The PDK used here is ASAP7 with modified .lib files: the timing, capacitance and power values were changed, while the .lef, .gds and wire RC files are unchanged. All results below are for the modified .lib, and differ from what the original PDK gives.

==> src/rtl/accumulator_bank.sv <==
// Bank of NUM_ACC WIDTH-bit accumulators sharing one C/Z/N/V flag register.
// Define ACC_SAT_EN for signed saturation on ADD/ADC/SUB; otherwise results wrap modulo 2^WIDTH.
module accumulator_bank #(
   parameter int WIDTH = 8,
   parameter int NUM_ACC = 4,
   localparam int SEL_W = $clog2(NUM_ACC)
) (
   input  logic             clock,
   input  logic             reset,
   input  logic             en,
   input  logic [2:0]       op,
   input  logic [SEL_W-1:0] sel,
   input  logic [WIDTH-1:0] operand,
   output logic [WIDTH-1:0] acc_out,
   output logic             flag_c,
   output logic             flag_z,
   output logic             flag_n,
   output logic             flag_v
);
   localparam logic [2:0] OP_HOLD = 3'b000;
   localparam logic [2:0] OP_LOAD = 3'b001;
   localparam logic [2:0] OP_ADD  = 3'b010;
   localparam logic [2:0] OP_ADC  = 3'b011;
   localparam logic [2:0] OP_SUB  = 3'b100;
   localparam logic [2:0] OP_SHL  = 3'b101;
   localparam logic [2:0] OP_SHR  = 3'b110;
   localparam logic [2:0] OP_CLR  = 3'b111;
`ifdef ACC_SAT_EN
   localparam logic [WIDTH-1:0] SAT_POS = {1'b0, {(WIDTH-1){1'b1}}};
   localparam logic [WIDTH-1:0] SAT_NEG = {1'b1, {(WIDTH-1){1'b0}}};
`endif

   logic [WIDTH-1:0] acc_bank [NUM_ACC];
   logic [WIDTH-1:0] cur;
   logic [WIDTH-1:0] acc_d;
   logic [WIDTH:0]   sum;
   logic [WIDTH:0]   diff;
   logic             add_v;
   logic             sub_v;
   logic             is_arith;
   logic             arith_v;
   logic             wr_en;
   logic             c_d, z_d, n_d, v_d;
   logic             c_q, z_q, n_q, v_q;

   assign cur     = acc_bank[sel];
   assign acc_out = cur;

   // One adder serves ADD and ADC; the carry-in is the flag value before the edge.
   assign sum   = {1'b0, cur} + {1'b0, operand} + {{WIDTH{1'b0}}, (op == OP_ADC) & c_q};
   assign diff  = {1'b0, cur} - {1'b0, operand};
   assign add_v = (cur[WIDTH-1] == operand[WIDTH-1]) && (sum[WIDTH-1] != cur[WIDTH-1]);
   assign sub_v = (cur[WIDTH-1] != operand[WIDTH-1]) && (diff[WIDTH-1] == operand[WIDTH-1]);

   always_comb begin
      acc_d    = cur;
      c_d      = c_q;
      z_d      = z_q;
      n_d      = n_q;
      v_d      = v_q;
      wr_en    = 1'b0;
      is_arith = 1'b0;
      arith_v  = 1'b0;
      if (en) begin
         case (op)
            OP_HOLD: ;
            OP_LOAD: begin
               acc_d = operand;
               v_d   = 1'b0;
               wr_en = 1'b1;
            end
            OP_ADD, OP_ADC: begin
               acc_d    = sum[WIDTH-1:0];
               c_d      = sum[WIDTH];
               arith_v  = add_v;
               is_arith = 1'b1;
               wr_en    = 1'b1;
            end
            OP_SUB: begin
               acc_d    = diff[WIDTH-1:0];
               c_d      = diff[WIDTH];
               arith_v  = sub_v;
               is_arith = 1'b1;
               wr_en    = 1'b1;
            end
            OP_SHL: begin
               acc_d = {cur[WIDTH-2:0], 1'b0};
               c_d   = cur[WIDTH-1];
               v_d   = cur[WIDTH-1] ^ cur[WIDTH-2];
               wr_en = 1'b1;
            end
            OP_SHR: begin
               acc_d = {1'b0, cur[WIDTH-1:1]};
               c_d   = cur[0];
               v_d   = 1'b0;
               wr_en = 1'b1;
            end
            OP_CLR: begin
               acc_d = '0;
               c_d   = 1'b0;
               v_d   = 1'b0;
               wr_en = 1'b1;
            end
            default: ;
         endcase
         if (is_arith) begin
            v_d = arith_v;
`ifdef ACC_SAT_EN
            // On overflow the true result has the sign of the accumulator operand.
            if (arith_v) acc_d = cur[WIDTH-1] ? SAT_NEG : SAT_POS;
`endif
         end
         if (wr_en) begin
            z_d = (acc_d == '0);
            n_d = acc_d[WIDTH-1];
         end
      end
   end

   for (genvar gi = 0; gi < NUM_ACC; gi++) begin : g_acc
      logic [WIDTH-1:0] acc_q;
      always_ff @(posedge clock or posedge reset) begin
         if (reset)                                   acc_q <= '0;
         else if (wr_en && (sel == SEL_W'(gi)))       acc_q <= acc_d;
      end
      assign acc_bank[gi] = acc_q;
   end

   always_ff @(posedge clock or posedge reset) begin
      if (reset) begin
         c_q <= 1'b0;
         z_q <= 1'b0;
         n_q <= 1'b0;
         v_q <= 1'b0;
      end else begin
         c_q <= c_d;
         z_q <= z_d;
         n_q <= n_d;
         v_q <= v_d;
      end
   end

   assign flag_c = c_q;
   assign flag_z = z_q;
   assign flag_n = n_q;
   assign flag_v = v_q;
endmodule
==> config.mk <==
export PLATFORM = asap7
export DESIGN_NAME = accumulator_bank
export DESIGN_NICKNAME = d
export VERILOG_FILES = /design/src/rtl/accumulator_bank.sv
export SDC_FILE = /design/constraint.sdc
export NUM_CORES = 1
export LEC_CHECK = 0
export BUFFER_PORTS_ARGS = -buffer_cell BUFx2_ASAP7_75t_R
export CORE_UTILIZATION = 45
export CORNER = TC
export CTS_BUF_LIST = BUFx4_ASAP7_75t_R BUFx8_ASAP7_75t_R
export CTS_CLUSTER_SIZE = 12
export DETAILED_ROUTE_END_ITERATION = 10
export PLACE_DENSITY = 0.7
export SLEW_MARGIN = 30
export SYNTH_ARGS = -nofsm -noshare
export SYNTH_HDL_FRONTEND = slang
export SYNTH_SLANG_ARGS = --single-unit
export TC_NLDM_LIB_FILES = /design/modified/asap7sc7p5t_AO_RVT_TT_nldm_211120.lib /design/modified/asap7sc7p5t_INVBUF_RVT_TT_nldm_220122.lib /design/modified/asap7sc7p5t_OA_RVT_TT_nldm_211120.lib /design/modified/asap7sc7p5t_SIMPLE_RVT_TT_nldm_211120.lib /design/modified/asap7sc7p5t_SEQ_RVT_TT_nldm_220123.lib
==> constraint.sdc <==
# times in ps, capacitances in fF
create_clock -name clock -period 710 [get_ports clock]
set_input_delay 106.5 -clock clock [delete_from_list [all_inputs] [get_ports clock]]
set_output_delay 106.5 -clock clock [all_outputs]
set_load 10 [all_outputs]
==> asap7_excerpts/config.mk <==
# From asap7/config.mk (excerpt)
# A value set with ?= is a default, which the design's own settings replace.
export DONT_USE_CELLS          = *x1p*_ASAP7* *xp*_ASAP7*
export DONT_USE_CELLS          += SDF* ICG*
export IO_PLACER_H             ?= M4
export IO_PLACER_V             ?= M5
export PLACE_DENSITY ?= 0.60
export MIN_ROUTING_LAYER       ?= M2
export MIN_CLK_ROUTING_LAYER   ?= M4
export MAX_ROUTING_LAYER       ?= M7
==> asap7_excerpts/tech.lef <==
# From asap7/lef/asap7_tech_1x_201209.lef (excerpt)
LAYER M1
  TYPE ROUTING ;
  DIRECTION VERTICAL ;
  PITCH 0.036 ;
  WIDTH 0.018 ;
END M1
LAYER M2
  TYPE ROUTING ;
  DIRECTION HORIZONTAL ;
  WIDTH 0.018 ;
  PITCH 0.045 0.036 ;
END M2
LAYER M3
  TYPE ROUTING ;
  DIRECTION VERTICAL ;
  PITCH 0.036 ;
  WIDTH 0.018 ;
END M3
LAYER M4
  TYPE ROUTING ;
  DIRECTION HORIZONTAL ;
  PITCH 0.048 ;
  WIDTH 0.024 ;
END M4
LAYER M5
  TYPE ROUTING ;
  DIRECTION VERTICAL ;
  PITCH 0.048 ;
  WIDTH 0.024 ;
END M5
LAYER M6
  TYPE ROUTING ;
  DIRECTION HORIZONTAL ;
  PITCH 0.064 ;
  WIDTH 0.032 ;
END M6
LAYER M7
  TYPE ROUTING ;
  DIRECTION VERTICAL ;
  PITCH 0.064 ;
  WIDTH 0.032 ;
  TYPE ROUTING ;
  DIRECTION VERTICAL ;
END M7
# From asap7/lef/asap7sc7p5t_28_R_1x_220121a.lef (excerpt)
SITE asap7sc7p5t
  CLASS CORE ;
  SIZE 0.054 BY 0.270 ;
END asap7sc7p5t
==> asap7_excerpts/setRC.tcl <==
# From asap7/setRC.tcl (excerpt)
# kohm/um and fF/um, for estimates until the routed wires are extracted.
set_layer_rc -layer M2 -resistance 4.62311E-02 -capacitance 1.84542E-01
set_layer_rc -layer M3 -resistance 3.63251E-02 -capacitance 1.53955E-01
set_layer_rc -layer M4 -resistance 2.03083E-02 -capacitance 1.89434E-01
set_layer_rc -layer M5 -resistance 1.93005E-02 -capacitance 1.71593E-01
set_layer_rc -layer M6 -resistance 1.18619E-02 -capacitance 1.76146E-01
set_layer_rc -layer M7 -resistance 1.25311E-02 -capacitance 1.47030E-01
set_wire_rc -signal -resistance 3.23151E-02 -capacitance 1.73323E-01
set_wire_rc -clock -resistance 5.13971E-02 -capacitance 1.44549E-01
==> asap7_excerpts/modified/cells.lib <==
/* Modified .lib (not the original ASAP7 values) */
/* Excerpt of the modified library that the flow read. It holds, for a selection of cell families,
   the type with the most total area after synthesis of the first run. It also covers part of the
   worst setup path after synthesis of the first run. Delay tables are given for some arcs of that
   path, cut to the rows and columns near its slews and loads. Where several tables fit an arc's
   edges, the slowest sets its delay; tables that set no delay on this path are left out. The other
   tables are samples, cut to their first index points. All files have the units and conditions of
   the first. Everything else is left out. */
/* /design/modified/asap7sc7p5t_AO_RVT_TT_nldm_211120.lib (modified) */
library (asap7sc7p5t_AO_RVT_TT_nldm_211120) {
  delay_model : table_lookup;
  capacitive_load_unit (1,ff);
  leakage_power_unit : "1pW";
  time_unit : "1ps";
  voltage_unit : "1V";
  nom_voltage : 0.7;
  lu_table_template (delay_template_7x7_x1) {
    variable_1 : input_net_transition;
    variable_2 : total_output_net_capacitance;
  }
  power_lut_template (power_template_7x7_x1) {
    variable_1 : input_transition_time;
    variable_2 : total_output_net_capacitance;
  }
  cell (AO21x1_ASAP7_75t_R) {
    area : 0.08748;
    leakage_power () {
      value : 106.773;
    }
    pin (Y) {
      direction : output;
      function : "(A1 * A2) + (B)";
      internal_power () {
        related_pin : "B";
        when : "(!A1 * !A2)";
        rise_power (power_template_7x7_x1) {
          index_1 ("5, 10, 20");
          index_2 ("0.72, 1.44");
          values ( \
            "0.190015, 0.197637", \
            "0.182195, 0.189386", \
            "0.174532, 0.180592" \
          );
        }
      }
    }
    pin (A1) {
      direction : input;
      capacitance : 0.539344;
    }
    pin (A2) {
      direction : input;
      capacitance : 0.552919;
    }
    pin (B) {
      direction : input;
      capacitance : 0.553615;
    }
  }
  cell (AO221x1_ASAP7_75t_R) {
    area : 0.1458;
    pin (Y) {
      direction : output;
      function : "(A1 * A2) + (B1 * B2) + (C)";
      timing () {
        related_pin : "C";
        timing_sense : positive_unate;
        timing_type : combinational;
        when : "(A1 * !A2 * B1 * !B2)";
        cell_fall (delay_template_7x7_x1) {
          index_1 ("10, 20");
          index_2 ("0.72, 1.44, 2.88");
          values ( \
            "22.9308, 25.6299, 30.0955", \
            "24.7737, 27.4852, 31.9438" \
          );
        }
      }
    }
    pin (A1) {
      direction : input;
      capacitance : 0.457753;
    }
    pin (A2) {
      direction : input;
      capacitance : 0.424478;
    }
    pin (B1) {
      direction : input;
      capacitance : 0.502301;
    }
    pin (B2) {
      direction : input;
      capacitance : 0.470405;
    }
    pin (C) {
      direction : input;
      capacitance : 0.467208;
    }
  }
}
/* /design/modified/asap7sc7p5t_INVBUF_RVT_TT_nldm_220122.lib (modified) */
library (asap7sc7p5t_INVBUF_RVT_TT_nldm_211120) {
  lu_table_template (delay_template_7x7_x1) {
    variable_1 : input_net_transition;
    variable_2 : total_output_net_capacitance;
  }
  cell (BUFx12f_ASAP7_75t_R) {
    area : 0.26244;
    pin (Y) {
      direction : output;
      function : "A";
      timing () {
        related_pin : "A";
        timing_sense : positive_unate;
        timing_type : combinational;
        cell_fall (delay_template_7x7_x1) {
          index_1 ("5, 10");
          index_2 ("5.76, 11.52, 23.04");
          values ( \
            "12.8399, 14.7047, 17.8154", \
            "14.3159, 16.1858, 19.3118" \
          );
        }
      }
    }
    pin (A) {
      direction : input;
      capacitance : 2.57717;
    }
  }
  cell (BUFx2_ASAP7_75t_R) {
    area : 0.0729;
    leakage_power () {
      value : 68.213;
    }
    pin (Y) {
      direction : output;
      function : "A";
    }
    pin (A) {
      direction : input;
      capacitance : 0.587707;
    }
  }
  cell (INVx1_ASAP7_75t_R) {
    area : 0.04374;
    leakage_power () {
      value : 24.5562;
    }
    pin (Y) {
      direction : output;
      function : "!A";
      timing () {
        related_pin : "A";
        timing_sense : negative_unate;
        timing_type : combinational;
        cell_fall (delay_template_7x7_x1) {
          index_1 ("20, 40, 80");
          index_2 ("0.72, 1.44");
          values ( \
            "9.70186, 12.8393", \
            "12.7382, 17.1097", \
            "16.6632, 22.7692" \
          );
        }
      }
    }
    pin (A) {
      direction : input;
      capacitance : 0.613729;
    }
  }
}
/* /design/modified/asap7sc7p5t_OA_RVT_TT_nldm_211120.lib (modified) */
library (asap7sc7p5t_OA_RVT_TT_nldm_211120) {
  lu_table_template (delay_template_7x7_x1) {
    variable_1 : input_net_transition;
    variable_2 : total_output_net_capacitance;
  }
  cell (OA211x2_ASAP7_75t_R) {
    area : 0.11664;
    pin (Y) {
      direction : output;
      function : "(A1 * B * C) + (A2 * B * C)";
      timing () {
        related_pin : "A2";
        timing_sense : positive_unate;
        timing_type : combinational;
        cell_fall (delay_template_7x7_x1) {
          index_1 ("5, 10, 20");
          index_2 ("1.44, 2.88, 5.76");
          values ( \
            "21.1437, 23.8039, 28.0637", \
            "22.0343, 24.6866, 28.9378", \
            "23.9816, 26.631, 30.8876" \
          );
        }
      }
    }
    pin (A1) {
      direction : input;
      capacitance : 0.444164;
    }
    pin (A2) {
      direction : input;
      capacitance : 0.470386;
    }
    pin (B) {
      direction : input;
      capacitance : 0.358369;
    }
    pin (C) {
      direction : input;
      capacitance : 0.368053;
    }
  }
  cell (OA21x2_ASAP7_75t_R) {
    area : 0.10206;
    leakage_power () {
      value : 152.927;
    }
    pin (Y) {
      direction : output;
      function : "(A1 * B) + (A2 * B)";
    }
    pin (A1) {
      direction : input;
      capacitance : 0.504762;
    }
    pin (A2) {
      direction : input;
      capacitance : 0.532251;
    }
    pin (B) {
      direction : input;
      capacitance : 0.521115;
    }
  }
}
/* /design/modified/asap7sc7p5t_SIMPLE_RVT_TT_nldm_211120.lib (modified) */
library (asap7sc7p5t_SIMPLE_RVT_TT_nldm_211120) {
  lu_table_template (delay_template_7x7_x1) {
    variable_1 : input_net_transition;
    variable_2 : total_output_net_capacitance;
  }
  power_lut_template (power_template_7x7_x1) {
    variable_1 : input_transition_time;
    variable_2 : total_output_net_capacitance;
  }
  cell (AND2x2_ASAP7_75t_R) {
    area : 0.08748;
    leakage_power () {
      value : 80.8844;
    }
    pin (Y) {
      direction : output;
      function : "(A * B)";
    }
    pin (A) {
      direction : input;
      capacitance : 0.507492;
    }
    pin (B) {
      direction : input;
      capacitance : 0.552638;
    }
  }
  cell (AND3x1_ASAP7_75t_R) {
    area : 0.08748;
    pin (Y) {
      direction : output;
      function : "(A * B * C)";
      timing () {
        related_pin : "C";
        timing_sense : positive_unate;
        timing_type : combinational;
        cell_rise (delay_template_7x7_x1) {
          index_1 ("5, 10, 20");
          index_2 ("0.72, 1.44");
          values ( \
            "24.9327, 28.9438", \
            "25.9843, 29.9886", \
            "27.8583, 31.8521" \
          );
        }
      }
    }
    pin (A) {
      direction : input;
      capacitance : 0.619243;
    }
    pin (B) {
      direction : input;
      capacitance : 0.580666;
    }
    pin (C) {
      direction : input;
      capacitance : 0.579904;
    }
  }
  cell (FAx1_ASAP7_75t_R) {
    area : 0.20412;
    pin (CON) {
      direction : output;
      function : "(!A * !B) + (!A * !CI) + (!B * !CI)";
      timing () {
        related_pin : "CI";
        timing_sense : negative_unate;
        timing_type : combinational;
        when : "(!A * B)";
        cell_rise (delay_template_7x7_x1) {
          index_1 ("10, 20, 40, 80");
          index_2 ("1.44, 2.88, 5.76");
          values ( \
            "15.7853, 22.7579, 36.6877", \
            "17.6795, 24.6426, 38.5477", \
            "21.7062, 28.6726, 42.4899", \
            "28.4627, 36.7365, 50.6789" \
          );
        }
      }
    }
    pin (SN) {
      direction : output;
      function : "(A * B * !CI) + (A * !B * CI) + (!A * B * CI) + (!A * !B * !CI)";
    }
    pin (A) {
      direction : input;
      capacitance : 1.58946;
    }
    pin (B) {
      direction : input;
      capacitance : 1.73714;
    }
    pin (CI) {
      direction : input;
      capacitance : 1.30018;
    }
  }
  cell (MAJx2_ASAP7_75t_R) {
    area : 0.13122;
    leakage_power () {
      value : 184.843;
    }
    pin (Y) {
      direction : output;
      function : "(A * B) + (A * C) + (B * C)";
    }
    pin (A) {
      direction : input;
      capacitance : 0.519928;
    }
    pin (B) {
      direction : input;
      capacitance : 0.981108;
    }
    pin (C) {
      direction : input;
      capacitance : 0.834339;
    }
  }
  cell (NAND2x1_ASAP7_75t_R) {
    area : 0.08748;
    leakage_power () {
      value : 57.4784;
    }
    pin (Y) {
      direction : output;
      function : "(!A) + (!B)";
      timing () {
        related_pin : "B";
        timing_sense : negative_unate;
        timing_type : combinational;
        cell_rise (delay_template_7x7_x1) {
          index_1 ("5, 10, 20");
          index_2 ("0.72, 1.44");
          values ( \
            "6.81939, 9.30091", \
            "8.23122, 10.6666", \
            "10.7798, 13.5917" \
          );
        }
      }
      internal_power () {
        related_pin : "B";
        rise_power (power_template_7x7_x1) {
          index_1 ("5, 10, 20");
          index_2 ("0.72, 1.44, 2.88");
          values ( \
            "0.190017, 0.197576, 0.203698", \
            "0.182542, 0.188464, 0.195314", \
            "0.175147, 0.179653, 0.186478" \
          );
        }
      }
    }
    pin (A) {
      direction : input;
      capacitance : 1.00008;
    }
    pin (B) {
      direction : input;
      capacitance : 1.00023;
    }
  }
  cell (NOR2x1_ASAP7_75t_R) {
    area : 0.08748;
    leakage_power () {
      value : 49.2377;
    }
    pin (Y) {
      direction : output;
      function : "(!A * !B)";
      timing () {
        related_pin : "A";
        timing_sense : negative_unate;
        timing_type : combinational;
        cell_rise (delay_template_7x7_x1) {
          index_1 ("5, 10");
          index_2 ("0.72, 1.44");
          values ( \
            "6.45732, 8.40936", \
            "7.50346, 9.4709" \
          );
        }
      }
    }
    pin (A) {
      direction : input;
      capacitance : 1.14155;
    }
    pin (B) {
      direction : input;
      capacitance : 1.15959;
    }
  }
  cell (OR3x1_ASAP7_75t_R) {
    area : 0.08748;
    leakage_power () {
      value : 48.4054;
    }
    pin (Y) {
      direction : output;
      function : "(A) + (B) + (C)";
      timing () {
        related_pin : "A";
        timing_sense : positive_unate;
        timing_type : combinational;
        cell_rise (delay_template_7x7_x1) {
          index_1 ("5, 10, 20");
          index_2 ("0.72, 1.44, 2.88");
          values ( \
            "7.98282, 9.819, 13.3084", \
            "8.98824, 10.8209, 14.3159", \
            "10.7132, 12.5504, 16.0492" \
          );
        }
      }
    }
    pin (A) {
      direction : input;
      capacitance : 0.597424;
    }
    pin (B) {
      direction : input;
      capacitance : 0.558593;
    }
    pin (C) {
      direction : input;
      capacitance : 0.558881;
    }
  }
  cell (TIEHIx1_ASAP7_75t_R) {
    area : 0.04374;
    leakage_power () {
      value : 0.47349;
    }
    pin (H) {
      direction : output;
      function : "1";
    }
  }
  cell (XNOR2x2_ASAP7_75t_R) {
    area : 0.16038;
    leakage_power () {
      value : 127.73;
    }
    pin (Y) {
      direction : output;
      function : "(A * B) + (!A * !B)";
      timing () {
        related_pin : "B";
        timing_sense : negative_unate;
        timing_type : combinational;
        when : "!A";
        cell_fall (delay_template_7x7_x1) {
          index_1 ("10, 20");
          index_2 ("1.44, 2.88");
          values ( \
            "29.5589, 32.5639", \
            "31.7377, 34.7629" \
          );
        }
      }
    }
    pin (A) {
      direction : input;
      capacitance : 0.924022;
    }
    pin (B) {
      direction : input;
      capacitance : 0.893331;
    }
  }
}
/* /design/modified/asap7sc7p5t_SEQ_RVT_TT_nldm_220123.lib (modified) */
library (asap7sc7p5t_SEQ_RVT_TT_nldm_220123) {
  lu_table_template (delay_template_7x7) {
    variable_1 : input_net_transition;
    variable_2 : total_output_net_capacitance;
  }
  power_lut_template (passive_power_template_7x1) {
    variable_1 : input_transition_time;
  }
  cell (DFFASRHQNx1_ASAP7_75t_R) {
    area : 0.37908;
    leakage_power () {
      value : 291.441;
    }
    pin (QN) {
      direction : output;
      function : "IQN";
      timing () {
        related_pin : "CLK";
        timing_sense : non_unate;
        timing_type : rising_edge;
        cell_rise (delay_template_7x7) {
          index_1 ("5, 10, 20");
          index_2 ("0.72, 1.44");
          values ( \
            "57.9532, 63.814", \
            "59.9021, 65.761", \
            "63.6937, 69.5722" \
          );
        }
      }
    }
    pin (CLK) {
      direction : input;
      capacitance : 0.573995;
      internal_power () {
        when : "(!D * !RESETN * !SETN * !QN)";
        rise_power (passive_power_template_7x1) {
          index_1 ("5, 10");
          values ( \
            "0.469945, 0.46483" \
          );
        }
      }
    }
    pin (D) {
      direction : input;
      capacitance : 0.696482;
    }
    pin (RESETN) {
      direction : input;
      capacitance : 0.91734;
    }
    pin (SETN) {
      direction : input;
      capacitance : 1.33852;
    }
    ff (IQN,IQNN) {
      clear : "!SETN";
      clocked_on : "CLK";
      next_state : "!D";
      preset : "!RESETN";
    }
  }
}
Results with the modified .lib:
Word-level counts from Yosys, hierarchy flattened
Cells that the tools add are included.
{"block": "op_classes", "n_addsub": 3, "order_cmp": 1, "eq_ne": 14, "n_mux": 15, "n_bitwise": 3, "n_reduce_logical": 17}
{"operator": "$pmux W8 S6", "count": 1}
{"operator": "$mux W8", "count": 4}
{"operator": "$bmux W8 S2", "count": 1}
{"operator": "$eq A3 B3 Y1 const B", "count": 4}
{"operator": "$add A8 B8 Y9", "count": 1}
{"operator": "$add A9 B1 Y9", "count": 1}
{"operator": "$sub A8 B8 Y9", "count": 1}
{"operator": "$logic_not A8 Y1", "count": 1}
{"operator": "$reduce_or A7 Y1", "count": 1}
{"operator": "$eq A3 B2 Y1 const B", "count": 2}
{"operator": "$logic_and A1 B1 Y1", "count": 6}
{"operator": "$mux W1", "count": 6}
{"operator": "$reduce_and A2 Y1", "count": 3}
{"operator": "$reduce_or A3 Y1", "count": 2}
{"operator": "$pmux W1 S5", "count": 1}
{"operator": "$reduce_bool A5 Y1", "count": 1}
{"operator": "$eq A2 B2 Y1 const B", "count": 2}
{"operator": "$pmux W1 S2", "count": 2}
{"operator": "$eq A3 B1 Y1 const B", "count": 1}
{"operator": "$ge A3 B3 Y1 const B", "count": 1}
{"operator": "$not A2 Y3", "count": 1}
{"operator": "$reduce_bool A3 Y1", "count": 1}
{"operator": "$eq A1 B1 Y1", "count": 2}
{"operator": "$eq A2 B1 Y1 const B", "count": 1}
{"operator": "5 further kinds", "count": 6}
{"block": "totals", "ff_bits": 36, "inputBits": 16, "elab_cells": 61}

Logic depth before layout (Yosys ltp)
Gate-level depths: netlist of the first run.
{"block": "logic_depth", "ltp_word": 10, "ltp_mapped": 17, "mapped_depth_nobuf": 15}

Worst setup path after synthesis of the first run
No wires, ideal clock.
{"block": "synth_path", "path_type": "input port to flip-flop", "startpoint": "input port sel[1]", "endpoint": "register z_q, in the netlist flag_z", "arrival_ps": 462.2, "path_slack_ps": 227.2, "stages": 16, "cell_sequence": "BUFx12f BUFx3 OA211x2 AOI21x1 FAx1 FAx1 INVx1 AO221x1 AO22x1 NAND2x1 XNOR2x2 AOI221x1 AND5x1 AND3x1 AO32x1 BUFx3"}
{"block": "synth_via", "elab_chain_cells": 9, "word_cells_on_any_way": 10}
{"item": "start: declaration", "line": "12", "text": "input logic [SEL_W-1:0] sel,"}
{"item": "$not A2 Y3 (not written as such) (*)", "line": "46", "text": "assign cur = acc_bank[sel];"}
{"item": "$bmux W8 S2 (*)", "line": "46"}
{"item": "$mux W8 (not written as such) (*) (2 in a row)", "line": "46"}
{"item": "$add A8 B8 Y9", "line": "50", "text": "assign sum = {1'b0, cur} + {1'b0, operand} + {{WIDTH{1'b0}}, (op == OP_ADC) & c_q};"}
{"item": "$add A9 B1 Y9", "line": "50"}
{"item": "$pmux W8 S6 (*)", "line": "65", "text": "case (op)"}
{"item": "$mux W8 (*)", "line": "64", "text": "if (en) begin"}
{"item": "$logic_not A8 Y1 (*)", "line": "114", "text": "z_d = (acc_d == '0);"}
{"item": "end signal: assignment", "line": "137", "text": "z_q <= z_d;"}
{"item": "end: declaration", "line": "44", "text": "logic c_q, z_q, n_q, v_q;"}
Every way passes the cells marked *; elsewhere a longest branch is shown, timed or not. The select of a mux whose other input is x is not followed.
A chain may end at the register's enable or synchronous reset.

Worst setup path in the final report of the first run
Ends and elaborated chain as after synthesis.

The excerpt's cells in the synthesized netlist of the first run
{"cell_type": "DFFASRHQNx1", "count": 36, "total_area_um2": 13.647}
{"cell_type": "AO21x1", "count": 33, "total_area_um2": 2.887}
{"cell_type": "NAND2x1", "count": 32, "total_area_um2": 2.799}
{"cell_type": "AND2x2", "count": 30, "total_area_um2": 2.624}
{"cell_type": "OA21x2", "count": 21, "total_area_um2": 2.143}
{"cell_type": "INVx1", "count": 38, "total_area_um2": 1.662}
{"cell_type": "OA211x2", "count": 14, "total_area_um2": 1.633}
{"cell_type": "XNOR2x2", "count": 10, "total_area_um2": 1.604}
{"cell_type": "AO221x1", "count": 10, "total_area_um2": 1.458}
{"cell_type": "NOR2x1", "count": 16, "total_area_um2": 1.400}
{"cell_type": "AND3x1", "count": 15, "total_area_um2": 1.312}
{"cell_type": "BUFx2", "count": 18, "total_area_um2": 1.312}
{"cell_type": "MAJx2", "count": 7, "total_area_um2": 0.919}
{"cell_type": "OR3x1", "count": 10, "total_area_um2": 0.875}
{"cell_type": "FAx1", "count": 3, "total_area_um2": 0.612}
{"cell_type": "BUFx12f", "count": 2, "total_area_um2": 0.525}
{"cell_type": "TIEHIx1", "count": 1, "total_area_um2": 0.044}
{"cell_type": "types not in the excerpt (22)", "count": 77, "total_area_um2": 10.060}
{"cell_type": "all cells", "count": 373, "total_area_um2": 47.516}

Slew, load and delay along the worst setup path after synthesis of the first run
No wires, ideal clock.
{"block": "synth_path_start", "path_type": "input port to flip-flop", "input_arrival_ps": 106.5}
{"cell_type": "BUFx12f", "pins": "A->Y", "edges": "fall->fall", "in_slew_ps": 0.0, "fanout": 10, "load_cap_fF": 9.91, "arc_delay_ps": 12.7, "out_arrival_ps": 119.2}
{"cell_type": "BUFx3", "pins": "A->Y", "edges": "fall->fall", "in_slew_ps": 8.8, "fanout": 10, "load_cap_fF": 6.93, "arc_delay_ps": 20.0, "out_arrival_ps": 139.2}
{"cell_type": "OA211x2", "pins": "A2->Y", "edges": "fall->fall", "in_slew_ps": 15.8, "fanout": 1, "load_cap_fF": 1.10, "arc_delay_ps": 22.5, "out_arrival_ps": 161.7}
{"cell_type": "AOI21x1", "pins": "B->Y", "edges": "fall->rise", "in_slew_ps": 9.7, "fanout": 5, "load_cap_fF": 7.27, "arc_delay_ps": 28.0, "out_arrival_ps": 189.7}
{"cell_type": "FAx1", "pins": "B->CON", "edges": "rise->fall", "in_slew_ps": 51.4, "fanout": 4, "load_cap_fF": 2.92, "arc_delay_ps": 26.4, "out_arrival_ps": 216.1}
{"cell_type": "FAx1", "pins": "CI->CON", "edges": "fall->rise", "in_slew_ps": 33.1, "fanout": 2, "load_cap_fF": 1.53, "arc_delay_ps": 20.8, "out_arrival_ps": 236.9}
{"cell_type": "INVx1", "pins": "A->Y", "edges": "rise->fall", "in_slew_ps": 30.4, "fanout": 1, "load_cap_fF": 0.47, "arc_delay_ps": 10.0, "out_arrival_ps": 246.9}
{"cell_type": "AO221x1", "pins": "C->Y", "edges": "fall->fall", "in_slew_ps": 10.4, "fanout": 1, "load_cap_fF": 0.41, "arc_delay_ps": 21.8, "out_arrival_ps": 268.7}
{"cell_type": "AO22x1", "pins": "B2->Y", "edges": "fall->fall", "in_slew_ps": 7.6, "fanout": 2, "load_cap_fF": 1.48, "arc_delay_ps": 21.1, "out_arrival_ps": 289.8}
{"cell_type": "NAND2x1", "pins": "B->Y", "edges": "fall->rise", "in_slew_ps": 12.2, "fanout": 1, "load_cap_fF": 0.89, "arc_delay_ps": 9.4, "out_arrival_ps": 299.3}
{"cell_type": "XNOR2x2", "pins": "B->Y", "edges": "rise->fall", "in_slew_ps": 12.2, "fanout": 1, "load_cap_fF": 0.86, "arc_delay_ps": 28.8, "out_arrival_ps": 328.1}
{"cell_type": "AOI221x1", "pins": "B1->Y", "edges": "fall->rise", "in_slew_ps": 8.3, "fanout": 5, "load_cap_fF": 4.62, "arc_delay_ps": 27.6, "out_arrival_ps": 355.6}
{"cell_type": "AND5x1", "pins": "C->Y", "edges": "rise->rise", "in_slew_ps": 51.8, "fanout": 1, "load_cap_fF": 0.58, "arc_delay_ps": 49.5, "out_arrival_ps": 405.2}
{"cell_type": "AND3x1", "pins": "C->Y", "edges": "rise->rise", "in_slew_ps": 17.2, "fanout": 1, "load_cap_fF": 0.45, "arc_delay_ps": 25.8, "out_arrival_ps": 431.0}
{"cell_type": "AO32x1", "pins": "A3->Y", "edges": "rise->rise", "in_slew_ps": 12.3, "fanout": 1, "load_cap_fF": 0.69, "arc_delay_ps": 18.2, "out_arrival_ps": 449.2}
{"cell_type": "BUFx3", "pins": "A->Y", "edges": "rise->rise", "in_slew_ps": 11.7, "fanout": 1, "load_cap_fF": 0.70, "arc_delay_ps": 13.0, "out_arrival_ps": 462.2}
{"block": "synth_capture", "arrival_ps": 462.2, "required_ps": 689.4, "path_slack_ps": 227.2}

Results with the modified .lib:
==> impl_metrics.env, run 1 <==
export IMPL_synth_warnings=1
export IMPL_area_growth_syn_to_layout_pct=8.93
export IMPL_vias=3582
export IMPL_maxSlewViolCount=0
export IMPL_ys_ff_latch=36
export IMPL_dpl_worst_slack_ps=158
export IMPL_instances_no_fill=493
export IMPL_power_density_mw_per_mm2=7360
export IMPL_ctsHoldBuffers=0
export IMPL_min_delay_start="g_acc[0].acc_q[3]"
export IMPL_first_pass_iters=4
export IMPL_crit_required_ps=735
export IMPL_drt_initial_drc_count=100
export IMPL_place_inst=485
export IMPL_worstSetupStartpoint="sel[1]"
export IMPL_port_buffers=27
export IMPL_cts_buffers=5
export IMPL_clk_transition_reported_paths_ps=20
export IMPL_hp_class="reg2reg"
export IMPL_syn_cell_area_um2=47.5
export IMPL_clock_fmax_mhz=1960
export IMPL_maxCapViolCount=0
export IMPL_grt_pass1_wl_um=1630
export IMPL_io_pins=28
export IMPL_viasPerCell=7.27
export IMPL_fin_crit_sh_pct=72.0
export IMPL_track_usage_pct=8.28
export IMPL_seq_power_share_pct=36.3
export IMPL_synth_comb_area_leader="compound AO/OA/AOI/OAI gates"
export IMPL_synth_adder_area_share_pct=3.22
export IMPL_synth_compound_area_share_pct=30.7
export IMPL_max_slew_worst_pin_slew_ps=174
export IMPL_rsz0062_at_grt="no"
export IMPL_synth_avg_cell_area_um2=0.127
export IMPL_initial_core_util_pct=46.6
export IMPL_cts_tree="done"
export IMPL_overflow=0
export IMPL_num_rows=37
export IMPL_drt_wl_total_um=1030
export IMPL_drive_gt1_share_pct=35.8
export IMPL_yosysUniqueCellTypes=39
export IMPL_layout_nets=437
export IMPL_cp_arrival_ps=537
export IMPL_synthCells=373
export IMPL_leakagePower_nw=24.5
export IMPL_hold_viol_final=0
export IMPL_setup_tns_final_ps=0
export IMPL_cts_resized=0
export IMPL_setup_violations=0
export IMPL_ir_drop_mv=2.30
export IMPL_final_cell_mix="38 x INVx1, 36 x DFFASRHQNx1, 36 x TIEHIx1"
export IMPL_die_x_um=12.3
export IMPL_worst_slack_ps=199
export IMPL_dieArea_um2=151
export IMPL_critical_path_max_fanout=37
export IMPL_end_kind="register"
export IMPL_drc=0
export IMPL_insertion_delay_ps=45
export IMPL_synth_simple_area_share_pct=21.6
export IMPL_clockBufferDepth=2
export IMPL_cts_sinks=36
export IMPL_p_switching_mw=0.118
export IMPL_power_internal_mw=0.263
export IMPL_synthArstFlopShare_pct=100
export IMPL_wl_per_cell_um=2.08
export IMPL_cts_root_buf="BUFx4"
export IMPL_grt_max_degree=38
export IMPL_h_tree_depth=2
export IMPL_die_h_um=12.3
export IMPL_ant_nets=0
export IMPL_combPwrFrac_pct=50.8
export IMPL_place_congestion=0.581
export IMPL_final_common_cell="INVx1"
export IMPL_slew_headroom_pct=45.6
export IMPL_swShare_pct=30.9
export IMPL_cts_setup_buffers=0
export IMPL_clock_power_share_pct=12.9
export IMPL_first_global_vias=3282
export IMPL_timing_rr_start="g_acc[3].acc_q[0]"
export IMPL_worstSetupStartpointType="primary input"
export IMPL_dp_hpwl_um=789
export IMPL_synthXorXnorAreaFrac_pct=6.78
export IMPL_synth_main_ff_cell="DFFASRHQNx1"
export IMPL_coreArea_um2=102
export IMPL_diodes=0
export IMPL_finalClockSkew_ps=3.54
export IMPL_path_class="in2reg"
export IMPL_outcome="finished, final reports clean"
export IMPL_period_minus_slack_ps=511
export IMPL_yosysSeqAreaShare_pct=28.7
==> cell usage after synthesis (all sizes together), types with 6 or more instances <==
master	number	area, um^2
NOR2	17	1.55
AND2	30	2.62
OA211	14	1.63
XNOR2	11	1.78
MAJ	7	0.919
BUF	25	2.27
OR3	10	0.875
OA21	21	2.14
AO221	10	1.46
XOR2	9	1.44
OR2	9	0.787
AO22	6	0.787
AO21	33	2.89
INV	42	1.95
AOI21	17	1.98
NAND2	32	2.80
DFFASRHQN	36	13.6
AND3	15	1.31
==> cells by family after synthesis <==
kind of cell,after synthesis
compound gates,123
simple gates,116
buf+inv,67
flops,36
xor+xnor,20
fa+ha+maj,10
other cells,1
==> critical path, stage by stage <==
cell and delay [ps]:
BUFx2 42, INVx1 53, AOI21x1 13, AOI21x1 30, FAx1 29, FAx1 22
INVx1 11, AO221x1 22, AO22x1 23, NAND2x1 11, XNOR2x2 29, AOI221x1 30
AND5x1 52, AND3x1 28, AO32x1 19
==> routing by layer <==
metal / up-vias / wire [um] / global-route usage [%]
M1: 1332 / - / -
M2: 2001 / 393 / 19.9
M3: 226 / 519 / 17.3
M4: 23 / 98 / 2.02
M5: 0 / 15 / 0.907
M6: 0 / 0 / 0
M7: - / 0 / 0
==> layout make-up <==
type                            instances  area [um^2]
Clock buffer                            5        0.510
Clock inverter                          3        0.262
Fill cell                             570         50.2
Inverter                               42         1.95
Multi-Input combinational cell        269         29.6
Sequential cell                        36         13.6
Tap cell                               74         2.16
Tie cell                               36         1.57
Timing Repair Buffer                   28         2.06
==> state kept, by name, indices dropped and copies added, names as in the netlist <==
register	cells
flag_c	1
g_acc.acc_q	32
flag_z	1
flag_v	1
flag_n	1
==> per-stage QoR <==
step / util (%) / cell area [um^2] / hold WS (ps) / power (mW)
6_report: 50.8 / 51.8 / 68.7 / 0.381
5_1_grt: 50.8 / 51.8 / 70.8 / 0.390
4_1_cts: 50.8 / 51.8 / 69.5 / 0.381
3_5_place_dp: 50.0 / 51.0 / 70.0 / 0.334
3_3_place_gp: 50.0 / 51.0 / 69.2 / 0.333
2_1_floorplan: - / 49.0 / 66.6 / 0.318
==> worst paths after layout <==
path | endpoint | slack (ps) | depth (start not counted)
max in group asynchronous | g_acc[0].acc_q[1] | 593 | 3
worst max register to register | flag_z | 276 | 14
min in group asynchronous | g_acc[1].acc_q[7] | 81 | 3
worst min-delay path | g_acc[0].acc_q[3] | 69 | 2
worst min register to register | g_acc[0].acc_q[3] | 69 | 2
worst max-delay path | flag_z | 199 | 15
==> power by group through the flow <==
| stage | Sequential, mW | Combinational (mW) | Clock [mW] |
|---|---|---|---|
| after floorplan | 0.140 | 0.179 | 0 |
| after global placement | 0.141 | 0.192 | 0 |
| after detailed placement | 0.141 | 0.193 | 0 |
| after CTS | 0.138 | 0.193 | 0.0497 |
| after global routing | 0.139 | 0.200 | 0.0513 |
| final | 0.138 | 0.193 | 0.0492 |
No activity file was read; power rests on OpenSTA's default activity.
==> inputs of run 2 (changes only) <==
- PLACE_DENSITY: 0.7 -> 0.72
- clock period: 710 -> 460 ps (I/O delays scaled with it)
Results with the modified .lib:
==> run 2 against run 1 <==
Against the previous run: routed wire length rose by 1.8%; die area did not move; first-iteration DRC count rose by 25%; register-to-register slack got worse by 210 ps; critical path depth fell by 1; cell count rose by 2.0%; sequential cell count did not move; via count rose by 1.8%; setup slack got worse by 130 ps; sequential share of layout area fell by 0.44 points; clock skew fell by 0.56 ps; critical path type is now reg2reg; critical endpoint unchanged; highest routed layer unchanged.
==> impl_metrics.env, run 2 (same netlist as run 1, synthesis figures left out) <==
export IMPL_hold_viol_final=0
export IMPL_m4_length_um=94
export IMPL_dp_hpwl_um=797
export IMPL_layout_nets=447
export IMPL_io_pins=28
export IMPL_drive_gt1_share_pct=37.3
export IMPL_num_rows=37
export IMPL_setup_violations=0
export IMPL_clockBufferDepth=2
export IMPL_viasPerCell=7.25
export IMPL_hp_class="in2async"
export IMPL_coreArea_um2=102
export IMPL_power_density_mw_per_mm2=11400
export IMPL_clk_transition_reported_paths_ps=20
export IMPL_first_pass_iters=4
export IMPL_dieArea_um2=151
export IMPL_first_global_vias=3233
export IMPL_vias=3647
export IMPL_insertion_delay_ps=45
export IMPL_leakagePower_nw=25.0
export IMPL_wl_m2_um=414
export IMPL_path_cells="NAND2x1 -> OA211x2 -> AOI21x1 -> FAx1 -> FAx1 -> INVx1 -> AO221x1 -> AO22x1 -> NAND2x1 -> XNOR2x2 -> AOI221x1 -> AND5x1 -> AND3x1 -> AO32x1"
export IMPL_fin_util_pct=51.6
export IMPL_maxCapViolCount=0
export IMPL_port_buffers=27
export IMPL_worstSetupStartpointType="register"
export IMPL_finalClockSkew_ps=2.98
export IMPL_largest_register="g_acc.acc_q"
export IMPL_grt_pass1_wl_um=1670
export IMPL_ctsHoldBuffers=0
export IMPL_slowest_delay_ps=76
export IMPL_fin_crit_sh_pct=85.3
export IMPL_cp_slowest_cell="DFFASRHQNx1"
export IMPL_cts_setup_buffers=0
export IMPL_period_minus_slack_ps=393
export IMPL_place_congestion=0.562
export IMPL_path_class="reg2reg"
export IMPL_ant_nets=0
export IMPL_cp_arrival_ps=418
export IMPL_m3_length_um=513
export IMPL_final_cell_mix="38 x INVx1, 36 x DFFASRHQNx1, 36 x TIEHIx1"
export IMPL_crit_buf_inv=1
export IMPL_die_h_um=12.3
export IMPL_outcome="finished, final reports clean"
export IMPL_grt_max_degree=37
export IMPL_fillers=570
export IMPL_slew_headroom_pct=46.8
export IMPL_cts_tree="done"
export IMPL_h_tree_depth=2
export IMPL_overflow=0
export IMPL_setup_tns_final_ps=0
export IMPL_critical_path_max_fanout=4
export IMPL_ir_drop_mv=2.97
export IMPL_wl_per_cell_um=2.08
export IMPL_drt_wl_total_um=1040
export IMPL_crit_required_ps=486
export IMPL_totalPowerFinal_mw=0.599
export IMPL_cts_resized=0
export IMPL_drc=0
export IMPL_largest_register_ffs=32
export IMPL_initial_core_util_pct=46.6
export IMPL_final_common_cell="INVx1"
export IMPL_cts_sinks=36
export IMPL_diodes=0
export IMPL_max_slew_worst_pin_slew_ps=170
export IMPL_cts_buffers=5
export IMPL_maxSlewViolCount=0
export IMPL_rsz0062_at_grt="no"
export IMPL_track_usage_pct=8.57
export IMPL_clock_fmax_mhz=2550
export IMPL_end_kind="register"
export IMPL_drt_initial_drc_count=125
export IMPL_cts_root_buf="BUFx4"
export IMPL_area_growth_syn_to_layout_pct=10.8
export IMPL_crit_family="compound AO/OA/AOI/OAI gates"
export IMPL_die_x_um=12.3
==> run 2: cell type report <==
class	count	area, um^2	share of cell area, %
multi-input cells	269	29.6	56.2
flip-flops and latches	36	13.6	25.9
clock inverters	2	0.160	0.305
clock buffers	6	0.612	1.16
inverters	42	1.95	3.71
well taps	74	2.16	4.10
tie cells	36	1.57	2.99
repair buffers	38	2.93	5.57
==> run 2: worst min-delay path, stage by stage <==
cell,delay (ps)
BUFx2,12
INVx1,6
BUFx3,41
==> run 2: path summary, 6_finish.rpt <==
kind,from,endpoint,slack [ps],cells after the start
setup / recovery,g_acc[3].acc_q[0],flag_z,67,14
hold / removal,reset,g_acc[3].acc_q[0],45,3
hold reg to reg,flag_z,flag_z,70,2
max in group asynchronous,reset,g_acc[3].acc_q[2],380,3
setup reg to reg,g_acc[3].acc_q[0],flag_z,67,14
min in group clock,en,flag_n,60,3
==> run 2: power by group <==
part / total [mW] / switching, mW / internal, mW
clock: 0.0783 / 0.0365 / 0.0417
combinational: 0.306 / 0.130 / 0.176
sequential: 0.215 / 0.0149 / 0.200
==> run 2: metrics by stage <==
stage / cell area, um^2 / setup WS (ps) / hold slack (ps) / instances
floorplan: 49.0 / 14.7 / 66.6 / 408
global placement: 51.9 / 42.9 / 69.3 / 495
detailed placement: 51.9 / 39.0 / 68.4 / 495
CTS: 52.6 / 69.5 / 48.3 / 503
global route: 52.6 / 55.8 / 47.9 / 503
finish: 52.6 / 67.5 / 45.3 / 503
==> run 2: per-layer routing <==
layer | global-route usage [%] | part of all wire (%) | vias up
M7 | 0 | 0 | -
M4 | 1.73 | 9.0 | 27
M2 | 21.8 | 40 | 2033
M5 | 1.70 | 2.1 | 0
M3 | 16.6 | 49 | 235
M6 | 0 | 0 | 0
M1 | - | - | 1352
==> inputs of run 3 (changes only) <==
- BUFFER_PORTS_ARGS: -buffer_cell BUFx2_ASAP7_75t_R -> -buffer_cell BUFx4_ASAP7_75t_R
Results with the modified .lib:
==> run 3 against run 2 <==
Against the previous run: fmax is 1.5% higher; global-route usage is 0.49 points lower; critical path depth is 1 higher; sequential power hardly changed; clock skew is 0.41 ps higher; count of clock-buffer cells in the layout stayed put; via count is 0.38% lower; non-clock buffer count is 2 lower; largest cell class unchanged; critical path type is now in2reg; register-to-register slack better by 7 ps; design area is 1.0% higher.
==> impl_metrics.env, run 3 (same netlist as run 1, synthesis figures left out) <==
export IMPL_outcome="finished, final reports clean"
export IMPL_overflow=0
export IMPL_h_tree_depth=2
export IMPL_finalClockSkew_ps=3.39
export IMPL_wl_per_cell_um=1.99
export IMPL_hold_viol_final=0
export IMPL_layout_nets=445
export IMPL_area_growth_syn_to_layout_pct=11.9
export IMPL_slew_headroom_pct=47.6
export IMPL_grt_pass1_wl_um=1590
export IMPL_cp_slowest_cell="AND5x1"
export IMPL_fillers=557
export IMPL_place_inst=493
export IMPL_place_congestion=0.581
export IMPL_die_x_um=12.3
export IMPL_insertion_delay_ps=45
export IMPL_first_global_vias=3202
export IMPL_path_cells="BUFx4 -> INVx1 -> AOI21x1 -> AOI21x1 -> FAx1 -> FAx1 -> INVx1 -> AO221x1 -> AO22x1 -> NAND2x1 -> XNOR2x2 -> AOI221x1 -> AND5x1 -> AND3x1 -> AO32x1"
export IMPL_ctsHoldBuffers=0
export IMPL_cp_arrival_ps=412
export IMPL_io_pins=28
export IMPL_vias=3633
export IMPL_dpl_worst_slack_ps=29.9
export IMPL_drive_gt1_share_pct=36.9
export IMPL_port_buffers=27
export IMPL_worstSetupStartpointType="primary input"
export IMPL_seqCellArea_um2=13.6
export IMPL_period_minus_slack_ps=387
export IMPL_num_rows=37
export IMPL_cts_root_buf="BUFx4"
export IMPL_ir_drop_mv=2.94
export IMPL_grt_max_degree=37
export IMPL_multiInputGateArea_um2=29.6
export IMPL_ant_nets=0
export IMPL_final_common_cell="INVx1"
export IMPL_viasPerCell=7.27
export IMPL_diodes=0
export IMPL_dp_hpwl_um=757
export IMPL_slowest_delay_ps=45
export IMPL_crit_required_ps=485
export IMPL_initial_core_util_pct=46.6
export IMPL_die_h_um=12.3
export IMPL_clk_transition_reported_paths_ps=20
export IMPL_instances_no_fill=500
export IMPL_maxSlewViolCount=0
export IMPL_coreArea_um2=102
export IMPL_dieArea_um2=151
export IMPL_power_density_mw_per_mm2=11300
export IMPL_totalPowerFinal_mw=0.602
export IMPL_drt_wl_total_um=997
export IMPL_max_slew_worst_pin_slew_ps=168
export IMPL_drc=0
export IMPL_worst_slack_ps=73.2
export IMPL_end_kind="register"
export IMPL_largest_register_ffs=32
export IMPL_clockBufferDepth=2
export IMPL_cts_tree="done"
export IMPL_leakagePower_nw=25.6
export IMPL_r2r_slack_ps=74
export IMPL_largest_register="g_acc.acc_q"
export IMPL_critical_path_max_fanout=23
export IMPL_track_usage_pct=8.08
export IMPL_first_pass_iters=4
export IMPL_cts_setup_buffers=0
export IMPL_cts_resized=0
export IMPL_setup_tns_final_ps=0
export IMPL_clock_fmax_mhz=2590
export IMPL_cts_sinks=36
export IMPL_hp_class="in2async"
export IMPL_drt_initial_drc_count=115
export IMPL_cts_buffers=5
export IMPL_fin_crit_sh_pct=84.1
export IMPL_fin_util_pct=52.1
export IMPL_maxCapViolCount=0
export IMPL_final_cell_mix="38 x INVx1, 36 x DFFASRHQNx1, 36 x TIEHIx1"
export IMPL_path_class="in2reg"
export IMPL_setup_violations=0
export IMPL_rsz0062_at_grt="no"
## run 3: cell types whose count changed in the layout (fill, tap and decap cells not counted), sizes merged
cell / before / now
BUF: 44 / 42
INV: 44 / 43
## run 3: area by class of cell
class,instances,area share [%]
multi-input combinational,269,55.7
sequential,36,25.7
timing repair buffer,36,6.66
tap,74,4.06
inverter,42,3.68
tie,36,2.96
clock buffer,6,1.15
clock inverter,1,0.137
## run 3: per-layer routing
metal  wire (um)  up-vias  global-route usage (%)
M2           401     2041                    20.4
M1             -     1347                       -
M6             0        0                       0
M5            18        0                    1.43
M4            97       22                    1.54
M7             0        -                       0
M3           480      223                    16.0
## run 3: worst max-delay path: cells and delay by family
| family | cells | cell delay (ps) |
|---|---|---|
| XOR/XNOR | 1 | 29 |
| adder cells (fa/ha/maj) | 2 | 44 |
| AND/OR/NAND/NOR | 3 | 83 |
| AO/OA/AOI/OAI | 6 | 105 |
| buffers and inverters | 3 | 76 |
## run 3: per-stage QoR
stage	cell area, um^2	hold slack (ps)
2_1_floorplan	49.0	66.6
6_report	53.2	44.9
3_3_place_gp	52.5	69.1
4_1_cts	53.2	54.7
3_5_place_dp	52.5	69.0
5_1_grt	53.2	54.3
## run 3: final timing paths
check / start / cells after the start / to
max: sel[1] / 15 / flag_z
min: reset / 3 / g_acc[2].acc_q[7]
max reg2reg: g_acc[3].acc_q[0] / 14 / flag_z
min reg2reg: g_acc[0].acc_q[4] / 2 / g_acc[0].acc_q[4]
max in group asynchronous: reset / 3 / g_acc[1].acc_q[3]
min in group clock: en / 3 / flag_n
## run 3: power breakdown
part / switching [mW] / internal [mW]
Sequential: 0.0131 / 0.200
Clock: 0.0342 / 0.0407
Combinational: 0.129 / 0.184
